$ cat config.mk
export PLATFORM = asap7
export DESIGN_NAME = rv32m_muldiv_flat
export DESIGN_NICKNAME = d
export VERILOG_FILES = /design/src/rtl/rv32m_pkg.sv /design/src/rtl/rv32m_muldiv_if.sv /design/src/rtl/rv32m_sign_fix.sv /design/src/rtl/rv32m_muldiv.sv /design/src/flat_wrapper.sv
export SDC_FILE = /design/constraint.sdc
export NUM_CORES = 1
export LEC_CHECK = 0
export BUFFER_PORTS_ARGS = -buffer_cell BUFx4_ASAP7_75t_R
export CORE_UTILIZATION = 39
export CORNER = BC
export DETAILED_ROUTE_END_ITERATION = 10
export PLACE_DENSITY = 0.58
export SYNTH_ARGS = -nofsm -noshare
export SYNTH_HDL_FRONTEND = slang
export SYNTH_HIERARCHICAL = 1
export SYNTH_MINIMUM_KEEP_SIZE = 0
export SYNTH_SLANG_ARGS = --single-unit
$ cat constraint.sdc
# times in ps, capacitances in fF
create_clock -name clk -period 610 [get_ports clk]
set_clock_uncertainty 15 [all_clocks]
set_input_delay 61 -clock clk [delete_from_list [all_inputs] [get_ports clk]]
set_output_delay 61 -clock clk [all_outputs]
set_load 0.5 [all_outputs]
$ cat src/rtl/rv32m_pkg.sv
// Shared definitions for the RV32M multiply/divide unit: funct3 codes,
// FSM state encoding and the two special-case result constants.
package rv32m_pkg;

    localparam logic [2:0] F3_MUL    = 3'b000;
    localparam logic [2:0] F3_MULH   = 3'b001;
    localparam logic [2:0] F3_MULHSU = 3'b010;
    localparam logic [2:0] F3_MULHU  = 3'b011;
    localparam logic [2:0] F3_DIV    = 3'b100;
    localparam logic [2:0] F3_DIVU   = 3'b101;
    localparam logic [2:0] F3_REM    = 3'b110;
    localparam logic [2:0] F3_REMU   = 3'b111;

    typedef enum logic [1:0] {
        IDLE = 2'd0,
        RUN  = 2'd1,
        DONE = 2'd2
    } state_e;

    localparam logic [31:0] INT_MIN  = 32'h8000_0000;
    localparam logic [31:0] ALL_ONES = 32'hFFFF_FFFF;

endpackage

$ cat src/rtl/rv32m_muldiv_if.sv
// Request/response bundle between the core control path and the muldiv unit.
interface rv32m_muldiv_if #(parameter int XLEN = 32);

    logic            start;
    logic [2:0]      funct3;
    logic [XLEN-1:0] op_a;
    logic [XLEN-1:0] op_b;
    logic            busy;
    logic            done;
    logic [XLEN-1:0] result;

    modport master (output start, funct3, op_a, op_b,
                    input  busy, done, result);

    modport slave  (input  start, funct3, op_a, op_b,
                    output busy, done, result);

endinterface

$ cat src/rtl/rv32m_sign_fix.sv
// Final result selection: applies operand signs to the unsigned product,
// quotient and remainder, and substitutes the divide-by-zero and signed
// overflow results.
module rv32m_sign_fix
    import rv32m_pkg::*;
#(
    parameter int XLEN = 32
) (
    input  logic [2:0]        funct3,
    input  logic [2*XLEN-1:0] acc,
    input  logic [XLEN-1:0]   mag_a,
    input  logic [XLEN-1:0]   mag_b,
    input  logic              sign_a,
    input  logic              sign_b,
    output logic [XLEN-1:0]   result
);

    logic [2*XLEN-1:0] prod;
    logic [XLEN-1:0]   quo;
    logic [XLEN-1:0]   rem;
    logic              div0;
    logic              ovf;

    // Sign correction and per-funct3 selection. A zero divisor leaves the
    // dividend magnitude in the remainder half, so REM/REMU by zero return
    // op_a without a dedicated path.
    always_comb begin
        prod   = (sign_a ^ sign_b) ? -acc : acc;
        quo    = (sign_a ^ sign_b) ? -acc[XLEN-1:0] : acc[XLEN-1:0];
        rem    = sign_a ? -acc[2*XLEN-1:XLEN] : acc[2*XLEN-1:XLEN];
        div0   = (mag_b == '0);
        ovf    = sign_a && sign_b && (mag_a == INT_MIN) && (mag_b == XLEN'(1));
        result = '0;
        case (funct3)
            F3_MUL:                       result = prod[XLEN-1:0];
            F3_MULH, F3_MULHSU, F3_MULHU: result = prod[2*XLEN-1:XLEN];
            F3_DIV, F3_DIVU:              result = div0 ? ALL_ONES : (ovf ? INT_MIN : quo);
            default:                      result = ovf ? '0 : rem;
        endcase
    end

endmodule

$ cat src/rtl/rv32m_muldiv.sv
// Iterative RV32M unit: one radix-2 shift-add or restoring-subtract step per
// cycle on operand magnitudes, sign fixup in the DONE state.
module rv32m_muldiv
    import rv32m_pkg::*;
#(
    parameter int XLEN = 32,
    parameter int ITER = 32
) (
    input  logic           clk,
    input  logic           RST,
    rv32m_muldiv_if.slave  bus
);

    localparam int CW = $clog2(ITER);

    state_e            state, state_nxt;
    logic [CW-1:0]     cnt;
    logic [CW-1:0]     idx;
    logic [2:0]        f3;
    logic              sa, sb;
    logic              a_signed, b_signed;
    logic [XLEN-1:0]   ma, mb;
    logic [2*XLEN-1:0] acc, acc_step;
    logic [XLEN:0]     r_sh, diff;
    logic [XLEN-1:0]   res_fix, res_q;
    logic              done_q;

    // Operand bits are consumed MSB first; ITER == XLEN makes ~cnt the index.
    assign idx = ~cnt;

    // Which operands are treated as signed for the incoming request.
    always_comb begin
        a_signed = 1'b0;
        b_signed = 1'b0;
        case (bus.funct3)
            F3_MULH, F3_DIV, F3_REM: begin
                a_signed = 1'b1;
                b_signed = 1'b1;
            end
            F3_MULHSU: a_signed = 1'b1;
            default: ;
        endcase
    end

    // One iteration. Divide keeps remainder in acc[63:32] and shifts quotient
    // bits into acc[31:0]; the remainder never exceeds the divisor, so a
    // 33-bit difference is enough to detect the borrow.
    always_comb begin
        r_sh     = {acc[2*XLEN-1:XLEN], ma[idx]};
        diff     = r_sh - {1'b0, mb};
        acc_step = acc;
        if (f3[2]) begin
            if (!diff[XLEN]) acc_step = {diff[XLEN-1:0], acc[XLEN-2:0], 1'b1};
            else             acc_step = {r_sh[XLEN-1:0], acc[XLEN-2:0], 1'b0};
        end else begin
            acc_step = {acc[2*XLEN-2:0], 1'b0} + (mb[idx] ? {{XLEN{1'b0}}, ma} : '0);
        end
    end

    rv32m_sign_fix #(.XLEN(XLEN)) u_sign_fix (
        .funct3 (f3),
        .acc    (acc),
        .mag_a  (ma),
        .mag_b  (mb),
        .sign_a (sa),
        .sign_b (sb),
        .result (res_fix)
    );

    // State register.
    always_ff @(posedge clk) begin
        if (RST) state <= IDLE;
        else     state <= state_nxt;
    end

    // Next state: accept only from IDLE, 32 RUN steps, one DONE cycle.
    always_comb begin
        state_nxt = state;
        case (state)
            IDLE:    if (bus.start) state_nxt = RUN;
            RUN:     if (cnt == CW'(ITER - 1)) state_nxt = DONE;
            DONE:    state_nxt = IDLE;
            default: state_nxt = IDLE;
        endcase
    end

    // Operand capture, iteration datapath and registered result/done pulse.
    always_ff @(posedge clk) begin
        if (RST) begin
            cnt    <= '0;
            f3     <= '0;
            sa     <= 1'b0;
            sb     <= 1'b0;
            ma     <= '0;
            mb     <= '0;
            acc    <= '0;
            res_q  <= '0;
            done_q <= 1'b0;
        end else begin
            done_q <= 1'b0;
            case (state)
                IDLE: if (bus.start) begin
                    f3  <= bus.funct3;
                    sa  <= a_signed & bus.op_a[XLEN-1];
                    sb  <= b_signed & bus.op_b[XLEN-1];
                    ma  <= (a_signed && bus.op_a[XLEN-1]) ? -bus.op_a : bus.op_a;
                    mb  <= (b_signed && bus.op_b[XLEN-1]) ? -bus.op_b : bus.op_b;
                    acc <= '0;
                    cnt <= '0;
                end
                RUN: begin
                    acc <= acc_step;
                    cnt <= cnt + CW'(1);
                end
                DONE: begin
                    res_q  <= res_fix;
                    done_q <= 1'b1;
                end
                default: ;
            endcase
        end
    end

    // busy covers RUN, DONE and the done pulse cycle itself.
    assign bus.busy   = (state != IDLE) || done_q;
    assign bus.done   = done_q;
    assign bus.result = res_q;

endmodule

$ cat src/flat_wrapper.sv
// flat-port wrapper written by rule: the top's interface ports become plain ports
module rv32m_muldiv_flat import rv32m_pkg::*;
#(
    parameter int XLEN = 32,
    parameter int ITER = 32
)
  (clk, RST, bus_start, bus_funct3, bus_op_a, bus_op_b, bus_busy, bus_done, bus_result);
  rv32m_muldiv_if #(.XLEN(XLEN)) bus_i ();
  input  logic clk;
  input  logic RST;
  input wire logic [$bits(bus_i.start)-1:0] bus_start;
  input wire logic [$bits(bus_i.funct3)-1:0] bus_funct3;
  input wire logic [$bits(bus_i.op_a)-1:0] bus_op_a;
  input wire logic [$bits(bus_i.op_b)-1:0] bus_op_b;
  output wire logic [$bits(bus_i.busy)-1:0] bus_busy;
  output wire logic [$bits(bus_i.done)-1:0] bus_done;
  output wire logic [$bits(bus_i.result)-1:0] bus_result;
  assign bus_i.start = bus_start;
  assign bus_i.funct3 = bus_funct3;
  assign bus_i.op_a = bus_op_a;
  assign bus_i.op_b = bus_op_b;
  assign bus_busy = bus_i.busy;
  assign bus_done = bus_i.done;
  assign bus_result = bus_i.result;
  rv32m_muldiv #(.XLEN(XLEN), .ITER(ITER)) u_core (.clk(clk), .RST(RST), .bus(bus_i));
endmodule
==> results.yml, run 1 <==
outcome:
  outcome: "finished clean"
critical_path:
  rrSetupSlack_ps: 24
  cp.arrival_ps: 624
  critPathMaxFanout: 24
  setup.worst_path.start_class: "flip-flop"
  rr_worst_depth: 23
  worst_setup_path_end_kind: "flip-flop"
  worstSetupPathType: "reg2reg"
  required_ps: 648
  rr_endpoint: "u_core/acc[45]$_SDFFE_PP0P_"
  crit-reg2reg-launch: "u_core/cnt[0]$_SDFFE_PP0P_"
logic_synthesis:
  syn_inst: 2367
  synth_area_um2: 278
  yosysUniqueCellTypes: 46
  seq_area_frac_synth_pct: 18.1
  synth_top_area_share_pct: 18.1
  ys_ff_latch: 173
  synth.area.top_cells: "DFFHQNx1 (18%), XNOR2x2 (11%), XOR2x2 (6.1%), AO21x1 (6.0%), OA211x2 (5.4%)"
  synth.yosys.warnings: 34
  synth_fp_nets: 2439
  synth_top_area_cell: "DFFHQNx1"
  syn_area_per_cell_um2: 0.118
die:
  die_h_um: 28.7
  die_w_um: 28.7
  coreArea_um2: 706
  io_pins: 104
  die_area_um2: 824
  initial_utilization_pct: 39.4
  rows: 98
detailed_routing:
  vias_per_cell: 8.65
  wirelength_um: 7850
  post-route-drc-count: 0
  firstDrtPassIters: 6
  drt_iter0_drc: 687
  routedWlPerCell_um: 3.01
  postRouteAntennaNets: 0
  dr_total_vias: 22588
power_and_ir_drop:
  combPwrFrac_pct: 36.3
  p_per_area_nw_per_um2: 5510
  peakVddDrop_v: 0.00354
  p_leak_uw: 0.233
  switchingPower_uw: 520
  clock_power_share_pct: 33.7
  pwr-share-seq_pct: 30.0
  cell_internal_pwr_uw: 1100
  swShare_pct: 32.0
global_route:
  grt_pass1_wl_um: 11500
  grt_overflow: 0
  grt_use_total_pct: 11.1
  grt_max_degree: 73
  m3_usage_pct: 21.1
  grt_pass1_vias: 19840
  grt_util_m4_pct: 3.47
  top_usage_layer: "M2"
  gr-usage-m2_pct: 27.6
placement:
  gp_congestion: 0.628
  hpwl_um: 6090
  io_buffers: 103
cts:
  clk_latency_ps: 68
  cts.sinks: 173
  cts.hold.buffers_added: 4
  ctsResizeCount: 0
  cts_root_buf: "BUFx8"
  clk_pin_slew_worst_paths_ps: 15
  h-tree-depth: 4
  post-cts-setup-buffers: 0
  cts_buffers: 17
  cts_tree: "done"
  clockBufferDepth: 2
timing:
  drv_slew: 0
  rsz0062_at_grt: "no"
  fin_setup_tns_ps: 0
  fmax_mhz: 1710
  finalCriticalPeriod_ps: 586
  hold_slack_ps: 4.57
  finalCritPeriodShare_pct: 96.1
  tightestPinTransition_ps: 226
  setup_violations: 0
  slew_headroom_pct: 29.5
  hold_viol_final: 0
worst_hold_path:
  hp-class: "in2reg"
  min_to: "u_core/mb[25]$_SDFFE_PP0P_"
  min-delay-start: "bus_op_b[25]"
  whs_path_depth: 3
final_layout:
  num_antenna_cells: 0
  area_growth_pct: 5.95
  drive_gt1_share_pct: 45.5
  nets: 2426
job:
  drv_cap: 0
-- registers in the layout, indices dropped and copies added, names as in the netlist --
name,flops
u_core/acc,64
u_core/bus.result,32
u_core/ma,32
u_core/mb,32
u_core/cnt,5
u_core/f3,3
u_core/state,2
u_core/bus.done,1
u_core/sa,1
u_core/sb,1
-- cells by family (layout without fill, tap and decap cells) --
| kind of cell | count (synthesis) | in the layout | synth area share [%] |
|---|---|---|---|
| XOR/XNOR | 290 | 290 | 16.7 |
| AO/OA/AOI/OAI | 682 | 682 | 28.9 |
| AND/OR/NAND/NOR | 752 | 752 | 25.0 |
| flip-flops | 173 | 173 | 18.1 |
| adder cells (fa/ha/maj) | 58 | 58 | 2.79 |
| buffers and inverters | 412 | 410 | 8.39 |
-- power groups by stage --
| stage | Combinational [uW] | Sequential (uW) | Clock, uW |
|---|---|---|---|
| after floorplan | 515 | 488 | 0 |
| after global placement | 582 | 499 | 0 |
| after detailed placement | 585 | 499 | 0 |
| after CTS | 586 | 486 | 553 |
| after global routing | 610 | 488 | 567 |
| final | 590 | 487 | 546 |
-- final cells by class --
cell class	count	area, um^2
clock buffers	21	6.74
clock inverters	9	2.01
fillers	3528	411
inverters	245	10.7
multi-input cells	1782	204
flip-flops and latches	173	50.4
well taps	246	7.17
repair buffers	135	13.3
-- per-stage QoR --
| step | cells | total power (uW) | util [%] | instance area, um^2 | setup slack (ps) |
|---|---|---|---|---|---|
| after global routing | 2611 | 1660 | 41.8 | 295 | 9.49 |
| after detailed placement | 2577 | 1080 | 40.5 | 286 | 31.3 |
| after CTS | 2611 | 1630 | 41.8 | 295 | 24.5 |
| final | 2611 | 1620 | 41.8 | 295 | 24.0 |
| after global placement | 2577 | 1080 | 40.5 | 286 | 35.0 |
| after floorplan | 2367 | 1000 | - | 278 | 28.7 |
-- synthesized netlist by cell type, drive strengths merged --
master and n:
BUF 167, DFFHQN 173, OAI21 23, AO22 8, OR2 122, AOI211 7
FA 2, AO211 5, OA211 128, AO32 33, NAND3 8, OR5 24
OAI22 2, OR4 100, AO21 190, AND4 21, AND3 72, AOI21 40
NOR3 4, OA33 1, OA21 109, AND5 6, MAJ 56, XOR2 107
AO222 14, AOI22 5, AND2 137, NAND2 127, OA22 1, OA31 7
AOI221 4, NOR2 33, AO221 80, AO31 18, XNOR2 183, OA222 7
INV 245, OR3 98
-- critical path, cell delays in order (launching register included) --
cell and delay [ps]:
DFFHQNx1 42, BUFx3 31, NAND2x1 9, OA211x2 28, OR3x1 22, AO21x1 19
OA22x2 22, OR2x2 20, FAx1 22, INVx1 12, MAJx2 23, OA211x2 24
AO21x1 21, AO221x1 27, AO21x1 25, AO31x2 18, AO21x1 20, AO21x1 21
XNOR2x2 43, BUFx3 29, AND2x2 17, XNOR2x2 25, NAND2x1 7, AO32x1 21
-- worst max-delay path by stage --
stage,start,to,slack (ps),cells past startpoint
after floorplan,u_core/cnt[0]$_SDFFE_PP0P_,u_core/acc[45]$_SDFFE_PP0P_,29,26
after global routing,u_core/cnt[0]$_SDFFE_PP0P_,u_core/acc[45]$_SDFFE_PP0P_,9,23
final,u_core/cnt[0]$_SDFFE_PP0P_,u_core/acc[45]$_SDFFE_PP0P_,24,23
after CTS,u_core/cnt[0]$_SDFFE_PP0P_,u_core/acc[45]$_SDFFE_PP0P_,25,24
after detailed placement,u_core/cnt[0]$_SDFFE_PP0P_,u_core/acc[45]$_SDFFE_PP0P_,31,24
after global placement,u_core/cnt[0]$_SDFFE_PP0P_,u_core/acc[45]$_SDFFE_PP0P_,35,24
-- per-layer routing --
metal / wire (um) / share of wire [%]
M7: 0 / 0
M6: 0 / 0
M5: 167 / 2.1
M4: 914 / 12
M3: 3580 / 46
M2: 3190 / 41
-- cells in the final DEF, fill, tap and decap left out, drive strengths merged, types with 8 or more instances in the layout --
master	n
AND4	21
AND2	137
OR3	98
XOR2	107
OA21	109
OR2	122
AO31	18
NAND2	127
AND3	72
OA211	128
AO21	190
AO222	14
OR4	100
AO221	80
XNOR2	183
OAI21	23
BUF	156
AOI21	40
AO22	8
NAND3	8
MAJ	56
NOR2	33
INV	249
AO32	33
OR5	24
DFFHQN	173
Power figures use the tool's default switching activity.
==> run 2, diff against run 1 <==
--- a/config.mk
+++ b/config.mk
@@ -9,6 +9,7 @@
 export CORE_UTILIZATION = 39
 export CORNER = BC
 export DETAILED_ROUTE_END_ITERATION = 10
+export HOLD_SLACK_MARGIN = 12.0
 export PLACE_DENSITY = 0.58
 export SYNTH_ARGS = -nofsm -noshare
 export SYNTH_HDL_FRONTEND = slang
==> results.yml, run 2 (synthesis gave the netlist of run 1 again) <==
detailed_routing:
  routedWlPerCell_um: 3.00
  wl_m4_um: 912
  postRouteAntennaNets: 0
  firstDrtPassIters: 6
  drt_iter0_drc: 572
  wirelength_um: 7860
  wirelength_m2_um: 3190
  dr_wl_m3_um: 3580
  post-route-drc-count: 0
  vias_per_cell: 8.67
  dr_total_vias: 22738
critical_path:
  required_ps: 649
  max_stage_delay_ps: 43
  critical-path-slowest-cell: "XNOR2x2"
  cpMostUsedCell: "AO21x1"
  setup.worst_path.start_class: "flip-flop"
  cpLargestDelayFamily: "compound AO/OA/AOI/OAI gates"
  crit_buf_inv: 3
  worst_setup_path_end_kind: "flip-flop"
  worstSetupPathType: "reg2reg"
  cp.arrival_ps: 623
  critPathMaxFanout: 24
  crit_chain: "BUFx3 > AND2x2 > AO21x1 > AO221x1 > AO21x1 > NAND2x1 > OA22x2 > OR2x2 > FAx1 > INVx1 > MAJx2 > OA211x2 > AO21x1 > AO221x1 > AO21x1 > AO31x2 > AO21x1 > AO21x1 > XNOR2x2 > BUFx3 > AND2x2 > XNOR2x2 > NAND2x1 > AO32x1"
power_and_ir_drop:
  clock_power_share_pct: 33.6
  combPwrFrac_pct: 36.4
  p_per_area_nw_per_um2: 5500
  switchingPower_uw: 519
  p_leak_uw: 0.233
  peakVddDrop_v: 0.00354
  pwr-share-seq_pct: 30.0
  swShare_pct: 32.0
  cell_internal_pwr_uw: 1100
die:
  die_h_um: 28.7
  die_w_um: 28.7
  io_pins: 104
  initial_utilization_pct: 39.4
  die_area_um2: 824
  rows: 98
  coreArea_um2: 706
job:
  drv_cap: 0
timing:
  hold_viol_final: 0
  setup_violations: 0
  drv_slew: 0
  slew_headroom_pct: 29.4
  rsz0062_at_grt: "no"
  finalCritPeriodShare_pct: 95.9
  fin_setup_tns_ps: 0
  fmax_mhz: 1710
  finalCriticalPeriod_ps: 585
  tightestPinTransition_ps: 226
placement:
  placed_cells: 2577
  io_buffers: 103
  hpwl_um: 6090
  gp_congestion: 0.628
cts:
  clk_pin_slew_worst_paths_ps: 12
  clk_latency_ps: 69
  cts_buffers: 17
  post-cts-setup-buffers: 0
  cts_root_buf: "BUFx8"
  h-tree-depth: 4
  clockBufferDepth: 2
  cts.sinks: 173
  cts_tree: "done"
final_layout:
  nFillCells: 3522
  layout_common_cells: "INVx1 (244), AO21x1 (190), XNOR2x2 (183)"
  layout.area.seq_um2: 50.4
  largest_register_ffs: 64
  nets: 2438
  area_growth_pct: 6.27
  num_antenna_cells: 0
  multi_input_area_um2: 204
  final_common_cell: "INVx1"
  top_register: "u_core/acc"
  stdcell_count: 2623
  drive_gt1_share_pct: 45.7
global_route:
  grt_max_degree: 73
  grt_pass1_vias: 19875
  grt_use_total_pct: 11.1
  grt_pass1_wl_um: 11500
  grt_overflow: 0
worst_hold_path:
  hp-class: "in2reg"
outcome:
  outcome: "finished clean"
==> run 2: final timing paths <==
check / start / endpoint / slack [ps] / depth (start not counted)
worst min register to register: u_core/acc[24]$_SDFFE_PP0P_ / u_core/acc[24]$_SDFFE_PP0P_ / 23 / 1
worst max register to register: u_core/cnt[0]$_SDFFE_PP0P_ / u_core/acc[45]$_SDFFE_PP0P_ / 25 / 24
worst max-delay path: u_core/cnt[0]$_SDFFE_PP0P_ / u_core/acc[45]$_SDFFE_PP0P_ / 25 / 24
worst min-delay path: bus_op_b[28] / u_core/mb[28]$_SDFFE_PP0P_ / 17 / 4
==> run 2: per-layer routing <==
layer  part of all wire, %  global-route usage, %  up-vias
M2                      41                   27.6    12647
M4                      12                   3.45      120
M1                       -                      -     8423
M3                      46                   21.1     1548
M5                     2.2                   2.15        0
M7                       0                      0        -
M6                       0                      0        0
==> run 2: layout make-up <==
type                       count  share of cell area [%]
multi-input combinational   1782                    69.1
inverter                     245                    3.63
sequential                   173                    17.1
clock inverter                 9                   0.681
timing repair buffer         147                    4.78
clock buffer                  21                    2.28
tap                          246                    2.43
==> run 2: worst min-delay path, cell delays in order <==
cell and delay [ps]:
BUFx2 10, BUFx4 17, XNOR2x2 16, AOI21x1 6
==> run 2: per-stage QoR <==
| stage | instance area (um^2) | setup slack (ps) | total power (uW) | hold slack (ps) | utilization (%) |
|---|---|---|---|---|---|
| 2_1_floorplan | 278 | 28.7 | 1000 | 22.0 | - |
| 3_3_place_gp | 286 | 35.0 | 1080 | 23.1 | 40.5 |
| 3_5_place_dp | 286 | 31.3 | 1080 | 23.2 | 40.5 |
| 4_1_cts | 296 | 24.5 | 1630 | 12.2 | 41.9 |
| 5_1_grt | 296 | 9.47 | 1670 | 14.2 | 41.9 |
| 6_report | 296 | 25.3 | 1620 | 17.5 | 41.9 |
==> run 2: power groups by stage <==
stage | Clock (uW) | Sequential [uW] | Combinational (uW)
final | 546 | 487 | 592
after global routing | 567 | 488 | 612
after CTS | 553 | 486 | 588
after detailed placement | 0 | 499 | 585
after global placement | 0 | 499 | 582
after floorplan | 0 | 488 | 515
==> run 2: repair_timing <==
item,CTS,global route
hold endpoints to repair,12,1
resized for setup,0,0
hold buffers,15,1
==> run 3, diff against run 2 <==
--- a/config.mk
+++ b/config.mk
@@ -10,7 +10,7 @@
 export CORNER = BC
 export DETAILED_ROUTE_END_ITERATION = 10
 export HOLD_SLACK_MARGIN = 12.0
-export PLACE_DENSITY = 0.58
+export PLACE_DENSITY = 0.53
 export SYNTH_ARGS = -nofsm -noshare
 export SYNTH_HDL_FRONTEND = slang
 export SYNTH_HIERARCHICAL = 1
==> results.yml, run 3 (synthesis gave the netlist of run 1 again) <==
detailed_routing:
  post-route-drc-count: 0
  drt_iter0_drc: 674
  dr_total_vias: 22675
  postRouteAntennaNets: 0
  firstDrtPassIters: 4
  vias_per_cell: 8.66
  wirelength_um: 8120
  routedWlPerCell_um: 3.10
placement:
  io_buffers: 103
  gp_congestion: 0.598
  dpl-instance-area_um2: 286
  hpwl_um: 6280
worst_hold_path:
  hp-class: "in2reg"
cts:
  post-cts-setup-buffers: 0
  clk_pin_slew_worst_paths_ps: 13
  clockBufferDepth: 2
  clk_latency_ps: 65
  cts_root_buf: "BUFx8"
  cts.sinks: 173
  cts_buffers: 17
  cts.hold.buffers_added: 10
  ctsResizeCount: 0
  h-tree-depth: 4
  cts_tree: "done"
final_layout:
  drive_gt1_share_pct: 45.6
  largest_register_ffs: 64
  top_register: "u_core/acc"
  final_common_cell: "INVx1"
  area_growth_pct: 5.78
  layout_common_cells: "INVx1 (244), AO21x1 (190), XNOR2x2 (183)"
  fin_area_um2: 294
  nets: 2432
  num_antenna_cells: 0
timing:
  fmax_mhz: 1700
  finalCriticalPeriod_ps: 588
  tightestPinTransition_ps: 231
  drv_slew: 0
  rsz0062_at_grt: "no"
  hold_viol_final: 0
  fin_setup_tns_ps: 0
  finalCritPeriodShare_pct: 96.4
  slew_headroom_pct: 27.7
  setup_violations: 0
global_route:
  grt_overflow: 0
  grt_max_degree: 59
  grt_pass1_vias: 19542
  grt_use_total_pct: 11.5
  grt_pass1_wl_um: 11800
power_and_ir_drop:
  peakVddDrop_v: 0.00327
  p_leak_uw: 0.232
  p_per_area_nw_per_um2: 5330
die:
  io_pins: 104
  die_h_um: 28.7
  die_area_um2: 824
  rows: 98
  initial_utilization_pct: 39.4
  coreArea_um2: 706
  die_w_um: 28.7
critical_path:
  required_ps: 653
  worst_setup_path_end_kind: "flip-flop"
  setup.worst_path.start_class: "flip-flop"
  critPathMaxFanout: 31
  cp.arrival_ps: 631
  worstSetupPathType: "reg2reg"
job:
  drv_cap: 0
outcome:
  outcome: "finished clean"
run 3: cell types whose count changed in the layout (fill, tap and decap cells not counted):
cell          previous run  this run
BUFx2                   16        12
BUFx24                   3         0
INVx6                    0         2
BUFx3                   28        27
BUFx4f                   1         0
BUFx6f                   0         1
CKINVDCx5p33             3         4
CKINVDCx8                1         0
INVx3                    1         2
run 3: per-layer routing:
layer,vias up,GRT usage [%],wire (um)
M1,8413,-,-
M2,12738,29.5,3490
M3,1425,21.9,3750
M4,99,2.50,734
M5,0,2.01,146
M6,0,0,0
M7,-,0,0
run 3: cell type report:
cell class | count | area [um^2]
clock inverter | 12 | 2.32
fill | 3591 | 412
inverter | 245 | 10.7
tap | 246 | 7.17
clock buffer | 19 | 5.45
multi-input combinational | 1782 | 204
sequential | 173 | 50.4
timing repair buffer | 141 | 13.7
run 3: final timing paths:
| kind | start | endpoint | slack, ps | cells past startpoint |
|---|---|---|---|---|
| setup / recovery | u_core/cnt[0]$_SDFFE_PP0P_ | u_core/acc[33]$_SDFFE_PP0P_ | 22 | 23 |
| hold / removal | bus_op_b[28] | u_core/mb[28]$_SDFFE_PP0P_ | 20 | 4 |
| setup reg to reg | u_core/cnt[0]$_SDFFE_PP0P_ | u_core/acc[33]$_SDFFE_PP0P_ | 22 | 23 |
| hold reg to reg | u_core/acc[24]$_SDFFE_PP0P_ | u_core/acc[24]$_SDFFE_PP0P_ | 24 | 1 |
run 3: critical path: stages, from the launching register on:
cell and delay (ps):
DFFHQNx1 41, BUFx3 31, AND2x2 23, AO21x1 15
AO221x1 22, AO21x1 22, NAND2x1 12, OA22x2 20
OR2x2 18, FAx1 18, INVx1 12, MAJx2 20
OA211x2 21, AO21x1 19, AO221x1 28, AO21x1 22
AO31x2 21, AO21x1 20, AO21x1 20, XNOR2x2 57
NAND2x1 24, INVx1 18, AO221x1 24, AO32x1 23
run 3: stage by stage:
| step | util, % | cells | hold slack, ps | total power, uW | worst slack (ps) |
|---|---|---|---|---|---|
| after global routing | 41.7 | 2618 | 15.4 | 1610 | 6.81 |
| final | 41.7 | 2618 | 19.6 | 1570 | 21.9 |
| after floorplan | - | 2367 | 22.0 | 1000 | 28.7 |
| after global placement | 40.5 | 2577 | 23.8 | 1080 | 34.1 |
| after detailed placement | 40.5 | 2577 | 23.8 | 1090 | 27.5 |
| after CTS | 41.7 | 2618 | 12.6 | 1570 | 26.5 |
run 3: power breakdown:
group          total, uW  switching [uW]  internal (uW)
sequential           486            31.3            455
combinational        592             278            314
clock                489             218            271
